--- config.mk ---
export PLATFORM = ihp-sg13g2
export DESIGN_NAME = wavetable_osc
export DESIGN_NICKNAME = d
export VERILOG_FILES = /design/src/rtl/wavetable_pkg.sv /design/src/rtl/wavetable_voice_regs.sv /design/src/rtl/wavetable_osc.sv
export SDC_FILE = /design/constraint.sdc
export NUM_CORES = 1
export LEC_CHECK = 0
export ABC_AREA = 1
export ABC_CLOCK_PERIOD_IN_PS = 4700
export BUFFER_PORTS_ARGS = -buffer_cell sg13g2_buf_2
export CAP_MARGIN = 15
export CORE_MARGIN = 25
export CORE_UTILIZATION = 50
export DETAILED_ROUTE_END_ITERATION = 6
export PLACE_DENSITY_LB_ADDON = 0.1
export SKIP_CTS_REPAIR_TIMING = 1
export SYNTH_ARGS = -nofsm -noshare
export SYNTH_HDL_FRONTEND = slang
export SYNTH_SLANG_ARGS = --single-unit
--- constraint.sdc ---
create_clock -name clk -period 4.7 [get_ports clk]
set_input_delay 0.94 -clock clk [delete_from_list [all_inputs] [get_ports clk]]
set_output_delay 0.94 -clock clk [all_outputs]
set_load 0.03 [all_outputs]
--- src/rtl/wavetable_pkg.sv ---
// Shared definitions for the wavetable oscillator: ROM/sample widths, the
// frame FSM state encoding, the per-voice config payload and the sample
// format conversion.
package wavetable_pkg;

    localparam int unsigned SAMPLE_ADDR_W = 6;
    localparam int unsigned PROG_ADDR_W   = 7;
    localparam int unsigned SAMPLE_W      = 8;
    localparam int unsigned GAIN_W        = 8;

    typedef enum logic [1:0] {
        IDLE  = 2'd0,
        FETCH = 2'd1,
        ACC   = 2'd2,
        DONE  = 2'd3
    } state_e;

    // Per-voice configuration payload; the increment is kept separate since
    // its width follows the PHASE_W parameter.
    typedef struct packed {
        logic [PROG_ADDR_W-1:0] prog;
        logic [GAIN_W-1:0]      gain;
        logic                   gate;
    } voice_cfg_t;

    // Offset-binary ROM sample to two's complement.
    function automatic logic signed [SAMPLE_W-1:0] to_signed(input logic [SAMPLE_W-1:0] raw);
        return $signed(raw ^ SAMPLE_W'(8'h80));
    endfunction

endpackage

--- src/rtl/wavetable_voice_regs.sv ---
// Per-voice storage: increment, program, gain, gate and phase accumulator.
// Ports:
//   clk, rst_n             clock, async active-low reset
//   cfg_we_i/voice/inc/cfg configuration write
//   adv_i, adv_voice_i     advance the phase of one voice by its increment
//   rd_voice_i             voice selected for the combinational read port
//   rd_*_c                 program, gain, gate and sample address of rd_voice_i
module wavetable_voice_regs import wavetable_pkg::*; #(
    parameter  int unsigned NUM_VOICES = 8,
    parameter  int unsigned PHASE_W    = 16,
    localparam int unsigned VOICE_W    = $clog2(NUM_VOICES)
) (
    input  logic                     clk,
    input  logic                     rst_n,
    input  logic                     cfg_we_i,
    input  logic [VOICE_W-1:0]       cfg_voice_i,
    input  logic [PHASE_W-1:0]       cfg_inc_i,
    input  voice_cfg_t               cfg_i,
    input  logic                     adv_i,
    input  logic [VOICE_W-1:0]       adv_voice_i,
    input  logic [VOICE_W-1:0]       rd_voice_i,
    output logic [PROG_ADDR_W-1:0]   rd_prog_c,
    output logic [GAIN_W-1:0]        rd_gain_c,
    output logic                     rd_gate_c,
    output logic [SAMPLE_ADDR_W-1:0] rd_sample_c
);

    logic [PHASE_W-1:0] inc_q   [NUM_VOICES];
    logic [PHASE_W-1:0] phase_q [NUM_VOICES];
    logic [PHASE_W-1:0] phase_d [NUM_VOICES];
    voice_cfg_t         cfg_q   [NUM_VOICES];

    // Phase next-state: advance with the current increment, then let a gate
    // write override it (rising gate or gate-off both park the phase at 0).
    always_comb begin
        for (int v = 0; v < NUM_VOICES; v++) begin
            phase_d[v] = phase_q[v];
            if (adv_i && (adv_voice_i == VOICE_W'(v)) && cfg_q[v].gate) begin
                phase_d[v] = phase_q[v] + inc_q[v];
            end
            if (cfg_we_i && (cfg_voice_i == VOICE_W'(v)) && (!cfg_i.gate || !cfg_q[v].gate)) begin
                phase_d[v] = '0;
            end
        end
    end

    always_ff @(posedge clk or negedge rst_n) begin
        if (!rst_n) begin
            for (int v = 0; v < NUM_VOICES; v++) begin
                inc_q[v]   <= '0;
                phase_q[v] <= '0;
                cfg_q[v]   <= '0;
            end
        end else begin
            for (int v = 0; v < NUM_VOICES; v++) begin
                phase_q[v] <= phase_d[v];
            end
            if (cfg_we_i) begin
                inc_q[cfg_voice_i] <= cfg_inc_i;
                cfg_q[cfg_voice_i] <= cfg_i;
            end
        end
    end

    assign rd_prog_c   = cfg_q[rd_voice_i].prog;
    assign rd_gain_c   = cfg_q[rd_voice_i].gain;
    assign rd_gate_c   = cfg_q[rd_voice_i].gate;
    assign rd_sample_c = phase_q[rd_voice_i][PHASE_W-1 -: SAMPLE_ADDR_W];

endmodule

--- src/rtl/wavetable_osc.sv ---
// Time-multiplexed wavetable oscillator: each sample_tick walks all voices
// (FETCH reads the ROM, ACC sums the voice term) and emits one mixed sample.
// Optional macro WAVETABLE_OSC_GAIN_EN scales each voice by its 8-bit gain.
// Ports:
//   clk, rst_n                       clock, async active-low reset
//   sample_tick                      starts a mix frame when idle
//   cfg_we/voice/inc/prog/gain/gate  per-voice configuration write
//   rom_re, rom_addr_prog/sample     sample ROM read request (FETCH only)
//   rom_data                         offset-binary sample, one cycle after rom_re
//   mix_out, mix_valid               signed mix and its one-cycle strobe
//   busy, overrun                    frame in progress; sticky tick-while-busy
module wavetable_osc import wavetable_pkg::*; #(
    parameter  int unsigned NUM_VOICES = 8,
    parameter  int unsigned PHASE_W    = 16,
    localparam int unsigned VOICE_W    = $clog2(NUM_VOICES),
    localparam int unsigned MIX_W      = SAMPLE_W + VOICE_W
) (
    input  logic                     clk,
    input  logic                     rst_n,
    input  logic                     sample_tick,
    input  logic                     cfg_we,
    input  logic [VOICE_W-1:0]       cfg_voice,
    input  logic [PHASE_W-1:0]       cfg_inc,
    input  logic [PROG_ADDR_W-1:0]   cfg_prog,
    input  logic [GAIN_W-1:0]        cfg_gain,
    input  logic                     cfg_gate,
    output logic                     rom_re,
    output logic [PROG_ADDR_W-1:0]   rom_addr_prog,
    output logic [SAMPLE_ADDR_W-1:0] rom_addr_sample,
    input  logic [SAMPLE_W-1:0]      rom_data,
    output logic signed [MIX_W-1:0]  mix_out,
    output logic                     mix_valid,
    output logic                     busy,
    output logic                     overrun
);

    state_e                    state_q, state_d;
    logic [VOICE_W-1:0]        voice_q, voice_d;
    logic signed [MIX_W-1:0]   acc_q, acc_d;
    logic signed [MIX_W-1:0]   mix_out_q, mix_out_d;
    logic                      mix_valid_q, mix_valid_d;
    logic                      busy_q, busy_d;
    logic                      overrun_q, overrun_d;
    logic                      rom_re_q, rom_re_d;
    logic [PROG_ADDR_W-1:0]    prog_q, prog_d;
    logic [SAMPLE_ADDR_W-1:0]  sample_q, sample_d;
    logic                      take_q;
    logic [PROG_ADDR_W-1:0]    rd_prog_c;
    logic [GAIN_W-1:0]         rd_gain_c;
    logic                      rd_gate_c;
    logic [SAMPLE_ADDR_W-1:0]  rd_sample_c;
    logic signed [SAMPLE_W-1:0] s_c, term_c;
    voice_cfg_t                cfg_c;

    assign cfg_c = '{prog: cfg_prog, gain: cfg_gain, gate: cfg_gate};

    // Phase advances on the FETCH->ACC edge, so a config write landing in
    // the same cycle only shapes the following frame.
    wavetable_voice_regs #(
        .NUM_VOICES (NUM_VOICES),
        .PHASE_W    (PHASE_W)
    ) u_regs (
        .clk         (clk),
        .rst_n       (rst_n),
        .cfg_we_i    (cfg_we),
        .cfg_voice_i (cfg_voice),
        .cfg_inc_i   (cfg_inc),
        .cfg_i       (cfg_c),
        .adv_i       ((state_q == FETCH) && rom_re_q),
        .adv_voice_i (voice_q),
        .rd_voice_i  (voice_d),
        .rd_prog_c   (rd_prog_c),
        .rd_gain_c   (rd_gain_c),
        .rd_gate_c   (rd_gate_c),
        .rd_sample_c (rd_sample_c)
    );

`ifdef WAVETABLE_OSC_GAIN_EN
    logic [GAIN_W-1:0]   gain_q;
    logic signed [15:0]  s16_c, g16_c, prod_c;

    // Gain is captured with the fetch so a mid-frame write cannot split a voice.
    always_ff @(posedge clk or negedge rst_n) begin
        if (!rst_n)        gain_q <= '0;
        else if (rom_re_d) gain_q <= rd_gain_c;
    end

    always_comb begin
        s_c    = to_signed(rom_data);
        s16_c  = 16'(s_c);
        g16_c  = 16'({1'b0, gain_q});
        prod_c = s16_c * g16_c;
        term_c = SAMPLE_W'(prod_c >>> 8);
    end
`else
    logic unused_gain;
    assign unused_gain = ^rd_gain_c;

    always_comb begin
        s_c    = to_signed(rom_data);
        term_c = s_c;
    end
`endif

    // Frame sequencing and registered-output next state.
    always_comb begin
        state_d     = state_q;
        voice_d     = voice_q;
        acc_d       = acc_q;
        mix_out_d   = mix_out_q;
        mix_valid_d = 1'b0;
        overrun_d   = overrun_q | (sample_tick && (state_q != IDLE));
        case (state_q)
            IDLE: begin
                if (sample_tick) begin
                    state_d = FETCH;
                    voice_d = '0;
                    acc_d   = '0;
                end
            end
            FETCH: state_d = ACC;
            ACC: begin
                if (take_q) acc_d = acc_q + MIX_W'(term_c);
                if (voice_q != VOICE_W'(NUM_VOICES - 1)) begin
                    state_d = FETCH;
                    voice_d = voice_q + VOICE_W'(1);
                end else begin
                    state_d     = DONE;
                    mix_out_d   = acc_d;
                    mix_valid_d = 1'b1;
                end
            end
            DONE: state_d = IDLE;
            default: state_d = IDLE;
        endcase
        busy_d   = (state_d != IDLE);
        rom_re_d = (state_d == FETCH) && rd_gate_c;
        prog_d   = rom_re_d ? rd_prog_c : '0;
        sample_d = rom_re_d ? rd_sample_c : '0;
    end

    always_ff @(posedge clk or negedge rst_n) begin
        if (!rst_n) begin
            state_q     <= IDLE;
            voice_q     <= '0;
            acc_q       <= '0;
            mix_out_q   <= '0;
            mix_valid_q <= 1'b0;
            busy_q      <= 1'b0;
            overrun_q   <= 1'b0;
            rom_re_q    <= 1'b0;
            prog_q      <= '0;
            sample_q    <= '0;
            take_q      <= 1'b0;
        end else begin
            state_q     <= state_d;
            voice_q     <= voice_d;
            acc_q       <= acc_d;
            mix_out_q   <= mix_out_d;
            mix_valid_q <= mix_valid_d;
            busy_q      <= busy_d;
            overrun_q   <= overrun_d;
            rom_re_q    <= rom_re_d;
            prog_q      <= prog_d;
            sample_q    <= sample_d;
            take_q      <= rom_re_q;
        end
    end

    assign rom_re          = rom_re_q;
    assign rom_addr_prog   = prog_q;
    assign rom_addr_sample = sample_q;
    assign mix_out         = mix_out_q;
    assign mix_valid       = mix_valid_q;
    assign busy            = busy_q;
    assign overrun         = overrun_q;

endmodule

==> results of run 1 <==
[layout make-up]
| cell class | instances | area (um^2) |
|---|---|---|
| repair buffers | 239 | 1860 |
| fillers | 3960 | 31400 |
| flip-flops and latches | 365 | 17900 |
| inverters | 294 | 1600 |
| clock buffers | 58 | 2410 |
| multi-input cells | 1813 | 16000 |
[stage by stage]
stage               hold WS (ns)  worst slack [ns]  total power, W
CTS                        0.257              2.11         0.00960
global route               0.271              1.98         0.00999
floorplan                  0.266              2.36         0.00650
finish                     0.248              2.03         0.00960
detailed placement         0.240              1.75         0.00706
global placement           0.235              1.81         0.00699
[logic make-up after synthesis]
logic type | count (synthesis)
simple gates | 1208
flops | 365
xor+xnor | 56
compound gates | 549
buf+inv | 404
[flip-flops by register name (all words and copies together) (netlist names), 3 cells and up]
name and cells:
voice_q 3, acc_q 11, u_regs.cfg_q 64, rom_addr_sample 6
u_regs.phase_q 128, u_regs.inc_q 128, rom_addr_prog 7, mix_out 11
[critical path, stage by stage]
cell	delay [ns]
buf_2	0.08
o21ai_1	0.19
a22oi_1	0.21
buf_1	0.20
buf_1	0.19
a21oi_1	0.11
o21ai_1	0.07
nand3_1	0.06
nand4_1	0.37
buf_1	0.30
a21oi_1	0.14
[metal layers]
metal   part of all wire, %  GRT usage, %  up-vias  routed length, um
Metal1                    -             -     8959                  -
Metal2                   50          21.6     7887              37400
Metal3                   47          16.2      301              35200
Metal4                  2.9         0.377        6               2190
Metal5                0.055             0        -                 41
[power by group]
part | total, W | switching [W] | internal, W
Combinational | 0.00186 | 0.00116 | 0.000705
Clock | 0.00255 | 0.000913 | 0.00163
Sequential | 0.00519 | 0.000260 | 0.00493
[cell usage in the layout, fill, tap and decap left out]
cell type / instances
or2_1: 2
inv_1: 294
nor3_1: 12
buf_16: 48
nor4_1: 3
o21ai_1: 364
nor2b_1: 23
nand4_1: 6
nand3_1: 162
nand2b_2: 15
a22oi_1: 5
and2_1: 6
nand2_1: 594
nor2_1: 127
xor2_1: 45
a21oi_2: 2
xnor2_1: 11
buf_8: 10
nand2b_1: 128
nand3b_1: 44
a21o_1: 34
nor2_2: 2
nand2_2: 84
a21oi_1: 144
buf_1: 171
dfrbpq_1: 365
buf_2: 68
[worst min path at each step]
stage / start / to / slack [ns] / cells after the start
finish: rom_re$_DFF_PN0_ / take_q$_DFF_PN0_ / 0.25 / 0
global route: rom_re$_DFF_PN0_ / take_q$_DFF_PN0_ / 0.27 / 0
CTS: rom_re$_DFF_PN0_ / take_q$_DFF_PN0_ / 0.26 / 0
detailed placement: rom_re$_DFF_PN0_ / take_q$_DFF_PN0_ / 0.24 / 0
global placement: rom_re$_DFF_PN0_ / take_q$_DFF_PN0_ / 0.24 / 0
floorplan: u_regs.cfg_q[105]$_DFFE_PN0P_ / u_regs.cfg_q[105]$_DFFE_PN0P_ / 0.27 / 2
==> impl_results.md, run 1 <==
* Die Area at 102,000 um^2
* Port Buffers at 66
* CTS tree: done
* Setup crit start: sample_tick
* Routability congestion estimate from global placement at 0.503
* I/O pin count at 75
* DRT Wirelength at 74.8 mm
* Clock Pin Slew Worst Setup and Hold Paths at 0.03 ns
* WL/cell at 27.0 um
* Cts bufs inserted at 55
* Critical Path RT at 4.88 ns
* Synth-to-Final Area Change at 9.46%
* Vias in the first global route at 17,100
* Max-fanout violation count at 0
* Vias/cell at 6.19
* # rows at 70
* Worst rel slew slack at 72.5%
* Fraction of synthesized cell area in xor and xnor cells at 2.24%
* Critical path fanouts, max at 8
* Period utilization at 56.7%
* Drc violations at 0
* Placed insts at 2,711
* H-tree depth at 3
* Post-DP Area at 37,300 um^2
* Synth area leaders: dfrbpq_1, nand2_1, o21ai_1, inv_1, nand3_1
* Clk Latency, worst-skew pair at 0.34 ns
* Mean post-synth cell area at 14.1 um^2
* Crit Reg-Reg Startpoint: state_q[1]$_DFF_PN0_
* Yosys warnings at 1
* Die height at 320 um
* Worst setup path endpoint: rom_addr_prog[5]$_DFF_PN0_
* Unrepaired setup endpoints after global routing: no
* 1st-iter DRT viols at 894
* Skew final at 0.0123 ns
* Hold crit path type: register to register
* # clock sinks at 365
* Vias at 17,200
* Root buffer selected by CTS: buf_8
* Inserted Diodes at 0
* Reg2Reg Setup Slack at 2.33 ns
* Initial antenna violation count at 0
* Detail Route Antenna Nets at 0
* Post-Syn Area at 36,300 um^2
* Well Taps at 0
* Final core occ at 55.9%
* Synthesized flop and latch total at 365
* Final Setup Violations at 0
* Non-filler cells, final at 2,769
* Syn nets at 2,629
* Gate Count Post-Synth at 2,582
* Ys flop type: dfrbpq_1
* Nature of the critical path endpoint: register
* CTS max path bufs at 3
* Worst R2R End: rom_addr_prog[5]$_DFF_PN0_
* Initial Util at 51.1%
* P_leak at 2170 nW
* Synth top area share at 49.2%
* DRT Pass-1 Iters at 5
* Fin. max-slew vios at 0
* Share of cells above drive strength 1 at 8.27%
* Complex-gate fraction of the synthesized area at 14.1%
* Commonest cells in the netlist: nand2_1, dfrbpq_1, o21ai_1
* CP Class: input pin to register
* Largest family of logic cells by synthesized area: simple AND/OR/NAND/NOR gates
* Final Net Count at 2,815
* Final hold violations at 0
* CP Launch Type: input pin
* Power Density at 241 nW/um^2
* Seq/Total Area, Yosys at 49.2%
* Largest net degree at the start of global routing at 9
* Worst Reg-to-Reg Cells at 12
* Synth area leader: dfrbpq_1
* Netlist cell types at 26
* Multiplexer share of the synthesized area at 0%
* VDD IR-drop max at 5380 uV
* Global-route wire length before repair at 115 mm
* Setup_tns at 0 ns
* Min cycle time layout at 2.67 ns
* Simple-gate share of the synthesized area at 27.7%
* Dpl hpwl at 56.4 mm
* Critical Path AT at 2.85 ns
* Global route overflow at 0
* Core area at 71,100 um^2
* Top-count cell post-synth: nand2_1
* Design area at 39,800 um^2
* Max Cap Violations at 0
* Fmax at 375 MHz
* Die width at 320 um
* Outcome: completed
* Total GRT Usage at 9.44%
* Worst slew pin tran at 0.690 ns
Power figures use the tool's default switching activity.
==> inputs of run 2 (changes only) <==
ABC_CLOCK_PERIOD_IN_PS = 2800   (was 4700)
clock period = 2.8 ns   (was 4.7 ns; I/O delays follow)
==> impl_results.md, run 2 (synthesized netlist as in run 1, its figures left out) <==
* Outcome: completed (unchanged)
* Total power at 0.0160 W (was 0.00960 W)
* Commonest non-fill, non-tap cell in the layout: nand2_1 (unchanged)
* Die height at 320 um (unchanged)
* Power Density at 403 nW/um^2 (was 241 nW/um^2)
* Hold WS at 0.235 ns (was 0.248 ns)
* H-tree depth at 3 (unchanged)
* Largest net degree at the start of global routing at 9 (unchanged)
* Initial Util at 51.1% (unchanged)
* Initial antenna violation count at 0 (unchanged)
* # clock sinks at 365 (unchanged)
* CTS tree: done (unchanged)
* Root buffer selected by CTS: buf_8 (unchanged)
* Fmax at 462 MHz
* Drc violations at 0 (unchanged)
* Core area at 71,100 um^2 (unchanged)
* Skew final at 0.00987 ns (was 0.0123 ns)
* Fin. max-slew vios at 0 (unchanged)
* Design area at 39,800 um^2 (about the same)
* VDD IR-drop max at 16,900 uV (was 5380 uV)
* Max-fanout violation count at 0 (unchanged)
* Share of cells above drive strength 1 at 8.52% (was 8.27%)
* Total GRT Usage at 9.35% (was 9.44%)
* I/O pin count at 75 (unchanged)
* Worst slew pin tran at 0.601 ns (was 0.690 ns)
* Period utilization at 77.4%
* Max Cap Violations at 0 (unchanged)
* WL/cell at 26.8 um (was 27.0 um)
* Post-DP Area at 37,400 um^2 (was 37,300 um^2)
* # rows at 70 (unchanged)
* Min cycle time layout at 2.17 ns
* Well Taps at 0 (unchanged)
* DRT Wirelength at 74.1 mm (was 74.8 mm)
* Routability congestion estimate from global placement at 0.518 (was 0.503)
* 1st-iter DRT viols at 884 (was 894)
* Vias/cell at 6.16 (was 6.19)
* CP Launch Type: register (was input pin)
* Final Net Count at 2,815 (unchanged)
* Fillers at 3,923 (was 3,960)
* Critical Path AT at 2.36 ns (was 2.85 ns)
* Port Buffers at 66 (unchanged)
* P_leak at 2180 nW (was 2170 nW)
* Placed insts at 2,711 (unchanged)
* Critical path fanouts, max at 8 (unchanged)
* Global route overflow at 0 (unchanged)
* Final Setup Violations at 0 (unchanged)
* Critical Path RT at 2.99 ns (was 4.88 ns)
* Die Area at 102,000 um^2 (unchanged)
* Vias in the first global route at 16,900 (was 17,100)
* Cts bufs inserted at 55 (unchanged)
* Most frequent cells in the layout: nand2_1, dfrbpq_1, o21ai_1 (unchanged)
* Clk Latency, worst-skew pair at 0.33 ns (was 0.34 ns)
* Top flop regs: u_regs.inc_q (128), u_regs.phase_q (128), u_regs.cfg_q (64) (unchanged)
* Nature of the critical path endpoint: register (unchanged)
* Inserted Diodes at 0 (unchanged)
* Setup_tns at 0 ns (unchanged)
* Dpl hpwl at 56.0 mm (was 56.4 mm)
* Synth-to-Final Area Change at 9.59% (was 9.46%)
* Worst rel slew slack at 76.0% (was 72.5%)
* Final hold violations at 0 (unchanged)
* Hold crit path type: register to register (unchanged)
* Unrepaired setup endpoints after global routing: no (unchanged)
* CP Class: register to register (was input pin to register)
* Vias at 17,100 (was 17,200)
* Die width at 320 um (unchanged)
* Detail Route Antenna Nets at 0 (unchanged)
* Non-filler cells, final at 2,769 (unchanged)
* Clock Pin Slew Worst Setup and Hold Paths at 0.03 ns (about the same)
* Global-route wire length before repair at 114 mm (was 115 mm)
* CTS max path bufs at 3 (unchanged)
* DRT Pass-1 Iters at 5 (unchanged)
==> run 2: path summary, 6_finish.rpt <==
path / slack, ns / depth (start not counted) / endpoint / start
worst max-delay path: 0.63 / 10 / u_regs.phase_q[86]$_DFFE_PN0P_ / state_q[1]$_DFF_PN0_
worst min-delay path: 0.24 / 0 / take_q$_DFF_PN0_ / rom_re$_DFF_PN0_
worst max register to register: 0.63 / 10 / u_regs.phase_q[86]$_DFFE_PN0P_ / state_q[1]$_DFF_PN0_
worst min register to register: 0.24 / 0 / take_q$_DFF_PN0_ / rom_re$_DFF_PN0_
max in group asynchronous: 1.49 / 5 / u_regs.inc_q[7]$_DFFE_PN0P_ / rst_n
min in group asynchronous: 0.54 / 1 / u_regs.phase_q[123]$_DFFE_PN0P_ / rst_n
==> run 2: area by class of cell <==
type | count | area [um^2] | area share, %
flip-flops and latches | 365 | 17900 | 44.9
multi-input cells | 1813 | 16000 | 40.2
inverters | 294 | 1600 | 4.02
repair buffers | 239 | 1910 | 4.79
clock buffers | 58 | 2410 | 6.06
==> run 2: critical path, stage by stage (launching register included) <==
cell and delay (ns):
dfrbpq_1 0.22, inv_1 0.06, nand3_1 0.20, nor2_1 0.13, inv_1 0.06, nor4_1 0.45
inv_1 0.13, nor2_1 0.32, buf_1 0.26, nand2_1 0.09, o21ai_1 0.10
==> run 2: power by group <==
part | total [W] | internal [W] | switching [W]
Sequential | 0.00871 | 0.00827 | 0.000434
Clock | 0.00425 | 0.00274 | 0.00151
Combinational | 0.00309 | 0.00118 | 0.00190
Total | 0.0160 | 0.0122 | 0.00385
==> run 2: per-stage QoR <==
step                      setup WS [ns]  util, %
after floorplan                   0.840        -
after global placement            0.449     52.6
after detailed placement          0.385     52.6
after CTS                         0.647     56.0
after global routing              0.452     56.0
final                             0.633     56.0
==> run 2: routing by layer <==
| metal | wire length, um | share of wire (%) | vias up | track usage, % |
|---|---|---|---|---|
| Metal5 | 0 | 0 | - | 0 |
| Metal4 | 1910 | 2.6 | 0 | 0.128 |
| Metal3 | 36000 | 49 | 292 | 16.5 |
| Metal2 | 36200 | 49 | 7794 | 21.2 |
| Metal1 | - | - | 8964 | - |
==> inputs of run 3 (changes only) <==
ABC_CLOCK_PERIOD_IN_PS = 1780   (was 2800)
clock period = 1.78 ns   (was 2.8 ns; I/O delays follow)
==> impl_results.md, run 3 (synthesized netlist as in run 1, its figures left out) <==
* Outcome: finished with violations (was completed)
* Failing checks: negative setup slack
* Initial antenna violation count at 0 (unchanged)
* I/O pin count at 75 (unchanged)
* Layer with the highest usage: Metal2 (unchanged)
* Max-fanout violation count at 0 (unchanged)
* Worst R2R End: u_regs.phase_q[64]$_DFFE_PN0P_ (was u_regs.phase_q[86]$_DFFE_PN0P_)
* Routability congestion estimate from global placement at 0.505 (was 0.518)
* Vias at 18,600 (was 17,100)
* Fillers at 3,798 (was 3,923)
* Final hold violations at 0 (unchanged)
* Commonest non-fill, non-tap cell in the layout: nand2_1 (unchanged)
* Final Net Count at 3,180 (was 2,815)
* 1st-iter DRT viols at 1,119 (was 884)
* Period utilization at 116% (was 77.4%)
* VDD IR-drop max at 17,400 uV (was 16,900 uV)
* Vias in the first global route at 17,400 (was 16,900)
* Worst rel slew slack at 78.7% (was 76.0%)
* Die height at 320 um (unchanged)
* Critical path fanouts, max at 2 (was 8)
* Fmax at 482 MHz (was 462 MHz)
* Seq pwr share at 52.8% (was 54.2%)
* Clk Latency, worst-skew pair at 0.34 ns (was 0.33 ns)
* DRT Wirelength at 79.2 mm (was 74.1 mm)
* Reg area at 17,900 um^2 (about the same)
* Skew final at 0.0102 ns (was 0.00987 ns)
* Worst Reg-to-Reg Cells at 24 (was 10)
* Reg2Reg Setup Slack at -0.29 ns (was 0.63 ns)
* Placed insts at 2,864 (was 2,711)
* Synth-to-Final Area Change at 18.2% (was 9.59%)
* # rows at 70 (unchanged)
* P_leak at 2010 nW (was 2180 nW)
* Core area at 71,100 um^2 (unchanged)
* Worst-path cell chain: buf_1 -> buf_1 -> buf_1 -> buf_1 -> buf_1 -> buf_1 -> buf_1 -> buf_1 -> buf_1 -> buf_1 -> buf_1 -> buf_1 -> buf_1 -> buf_1 -> buf_1 -> buf_1 -> buf_1 -> buf_1 -> buf_1 -> buf_1 -> buf_1 -> buf_1 -> a21oi_1 -> nor2_1 (was inv_1 -> nand3_1 -> nor2_1 -> inv_1 -> nor4_1 -> inv_1 -> nor2_1 -> buf_1 -> nand2_1 -> o21ai_1)
* Stages on worst setup path at 24 (was 10)
* Global route overflow at 0 (unchanged)
* CP top delay family: buffers and inverters (was simple AND/OR/NAND/NOR gates)
* Drc violations at 0 (unchanged)
* # clock sinks at 365 (unchanged)
* CP most frequent cell: buf_1 (was inv_1)
* Combinational power share at 21.3% (was 19.3%)
* Nature of the critical path endpoint: register (unchanged)
* CP Launch Type: register (unchanged)
* CTS max path bufs at 3 (unchanged)
* Hold WS at 0.219 ns (was 0.235 ns)
* DRT Pass-1 Iters at 5 (unchanged)
* Inserted Diodes at 0 (unchanged)
* Slowest cell on the critical path: dfrbpq_1 (was nor4_1)
* Hold crit path type: input pin to register (was register to register)
* Top flop regs: u_regs.inc_q (128), u_regs.phase_q (128), u_regs.cfg_q (64) (unchanged)
* Critical Path AT at 2.29 ns (was 2.36 ns)
* CTS tree: done (unchanged)
* Most frequent cells in the layout: nand2_1, buf_1, o21ai_1 (was nand2_1, dfrbpq_1, o21ai_1)
* Share of cells above drive strength 1 at 11.4% (was 8.52%)
* Setup crit start: u_regs.inc_q[64]$_DFFE_PN0P_ (was state_q[1]$_DFF_PN0_)
* Critical Path RT at 1.99 ns (was 2.99 ns)
* CP Class: register to register (unchanged)
* Internal Dissipation at 0.0196 W (was 0.0122 W)
* Final Setup Violations at 23 (was 0)
* Crit Reg-Reg Startpoint: u_regs.inc_q[64]$_DFFE_PN0P_ (was state_q[1]$_DFF_PN0_)
* Die Area at 102,000 um^2 (unchanged)
* WL/cell at 25.3 um (was 26.8 um)
* GRT Metal4 Usage at 0.0870% (was 0.128%)
* Slowest stage delay, CP at 0.19 ns (was 0.45 ns)
* H-tree depth at 3 (unchanged)
* Die width at 320 um (unchanged)
* Root buffer selected by CTS: buf_8 (unchanged)
* Metal2 usage at 22.1% (was 21.2%)
* Min cycle time layout at 2.07 ns (was 2.17 ns)
* Port Buffers at 66 (unchanged)
* Unrepaired setup endpoints after global routing: yes (was no)
* Fin. max-slew vios at 0 (unchanged)
* Buf/Inv on CP at 22 (was 4)
* Initial Util at 51.1% (unchanged)
* Sw Share at 24.4% (was 24.0%)
* Worst slew pin tran at 0.535 ns (was 0.601 ns)
* NetSw at 0.00632 W (was 0.00385 W)
* Dpl hpwl at 57.7 mm (was 56.0 mm)
* Cts bufs inserted at 55 (unchanged)
* Non-filler cells, final at 3,134 (was 2,769)
* Metal3 Usage GRT at 16.5% (about the same)
* Detail Route Antenna Nets at 0 (unchanged)
* Total power at 0.0259 W (was 0.0160 W)
* Largest net degree at the start of global routing at 9 (unchanged)
* Global-route wire length before repair at 116 mm (was 114 mm)
* Worst setup margin at -0.293 ns (was 0.633 ns)
* Total GRT Usage at 9.52% (was 9.35%)
* Clock network power share at 25.9% (was 26.5%)
* Clock Pin Slew Worst Setup and Hold Paths at 0.03 ns (about the same)
* Multi-input combinational cell area at 16,200 um^2 (was 16,000 um^2)
* Worst setup path endpoint: u_regs.phase_q[64]$_DFFE_PN0P_ (was u_regs.phase_q[86]$_DFFE_PN0P_)
* Well Taps at 0 (unchanged)
* Vias/cell at 5.94 (was 6.16)
* Power Density at 604 nW/um^2 (was 403 nW/um^2)
* Max Cap Violations at 0 (unchanged)
-- run 3: routing by layer --
metal	vias up	part of all wire (%)	wire [um]
Metal5	-	0.045	36
Metal4	5	3.2	2550
Metal3	408	47	36900
Metal2	8519	50	39800
Metal1	9687	-	-
-- run 3: how the worst min path moves through the flow --
stage,endpoint,start,cells after the start,slack (ns)
after floorplan,u_regs.cfg_q[105]$_DFFE_PN0P_,u_regs.cfg_q[105]$_DFFE_PN0P_,2,0.27
after CTS,u_regs.inc_q[8]$_DFFE_PN0P_,cfg_inc[8],3,0.18
after global placement,take_q$_DFF_PN0_,rom_re$_DFF_PN0_,0,0.23
final,u_regs.inc_q[8]$_DFFE_PN0P_,cfg_inc[8],3,0.22
after global routing,u_regs.inc_q[28]$_DFFE_PN0P_,cfg_inc[12],3,0.18
after detailed placement,take_q$_DFF_PN0_,rom_re$_DFF_PN0_,0,0.23
-- run 3: cell type report --
type | instances | area share (%)
Clock buffer | 58 | 5.62
Inverter | 294 | 3.73
Multi-Input combinational cell | 1813 | 37.7
Sequential cell | 365 | 41.8
Timing Repair Buffer | 604 | 11.2
-- run 3: metrics by stage --
| step | TNS [ns] | instance area (um^2) | util, % | worst slack (ns) |
|---|---|---|---|---|
| final | -1.96 | 42900 | 60.3 | -0.293 |
| after global routing | -8.12 | 42900 | 60.3 | -0.445 |
| after CTS | -0.918 | 41100 | 57.8 | -0.127 |
| after detailed placement | -1.50 | 38700 | 54.4 | -0.143 |
| after global placement | -0.635 | 38700 | 54.4 | -0.112 |
| after floorplan | 0 | 36300 | - | 0.0242 |
-- run 3: worst register-to-register path: stages (launching register included) --
cell	delay, ns
dfrbpq_1	0.19
buf_1	0.08
buf_1	0.07
buf_1	0.06
buf_1	0.07
buf_1	0.07
buf_1	0.08
buf_1	0.08
buf_1	0.07
buf_1	0.06
buf_1	0.07
buf_1	0.07
buf_1	0.07
buf_1	0.06
buf_1	0.07
buf_1	0.08
buf_1	0.09
buf_1	0.07
buf_1	0.07
buf_1	0.08
buf_1	0.08
buf_1	0.08
buf_1	0.09
a21oi_1	0.07
nor2_1	0.07
-- run 3: power groups by stage --
| stage | clock network, W | logic (W) | registers (W) |
|---|---|---|---|
| 2_1_floorplan | 0 | 0.00351 | 0.0137 |
| 3_3_place_gp | 0 | 0.00502 | 0.0137 |
| 3_5_place_dp | 0 | 0.00517 | 0.0137 |
| 4_1_cts | 0.00675 | 0.00520 | 0.0137 |
| 5_1_grt | 0.00704 | 0.00615 | 0.0138 |
| 6_report | 0.00670 | 0.00553 | 0.0137 |
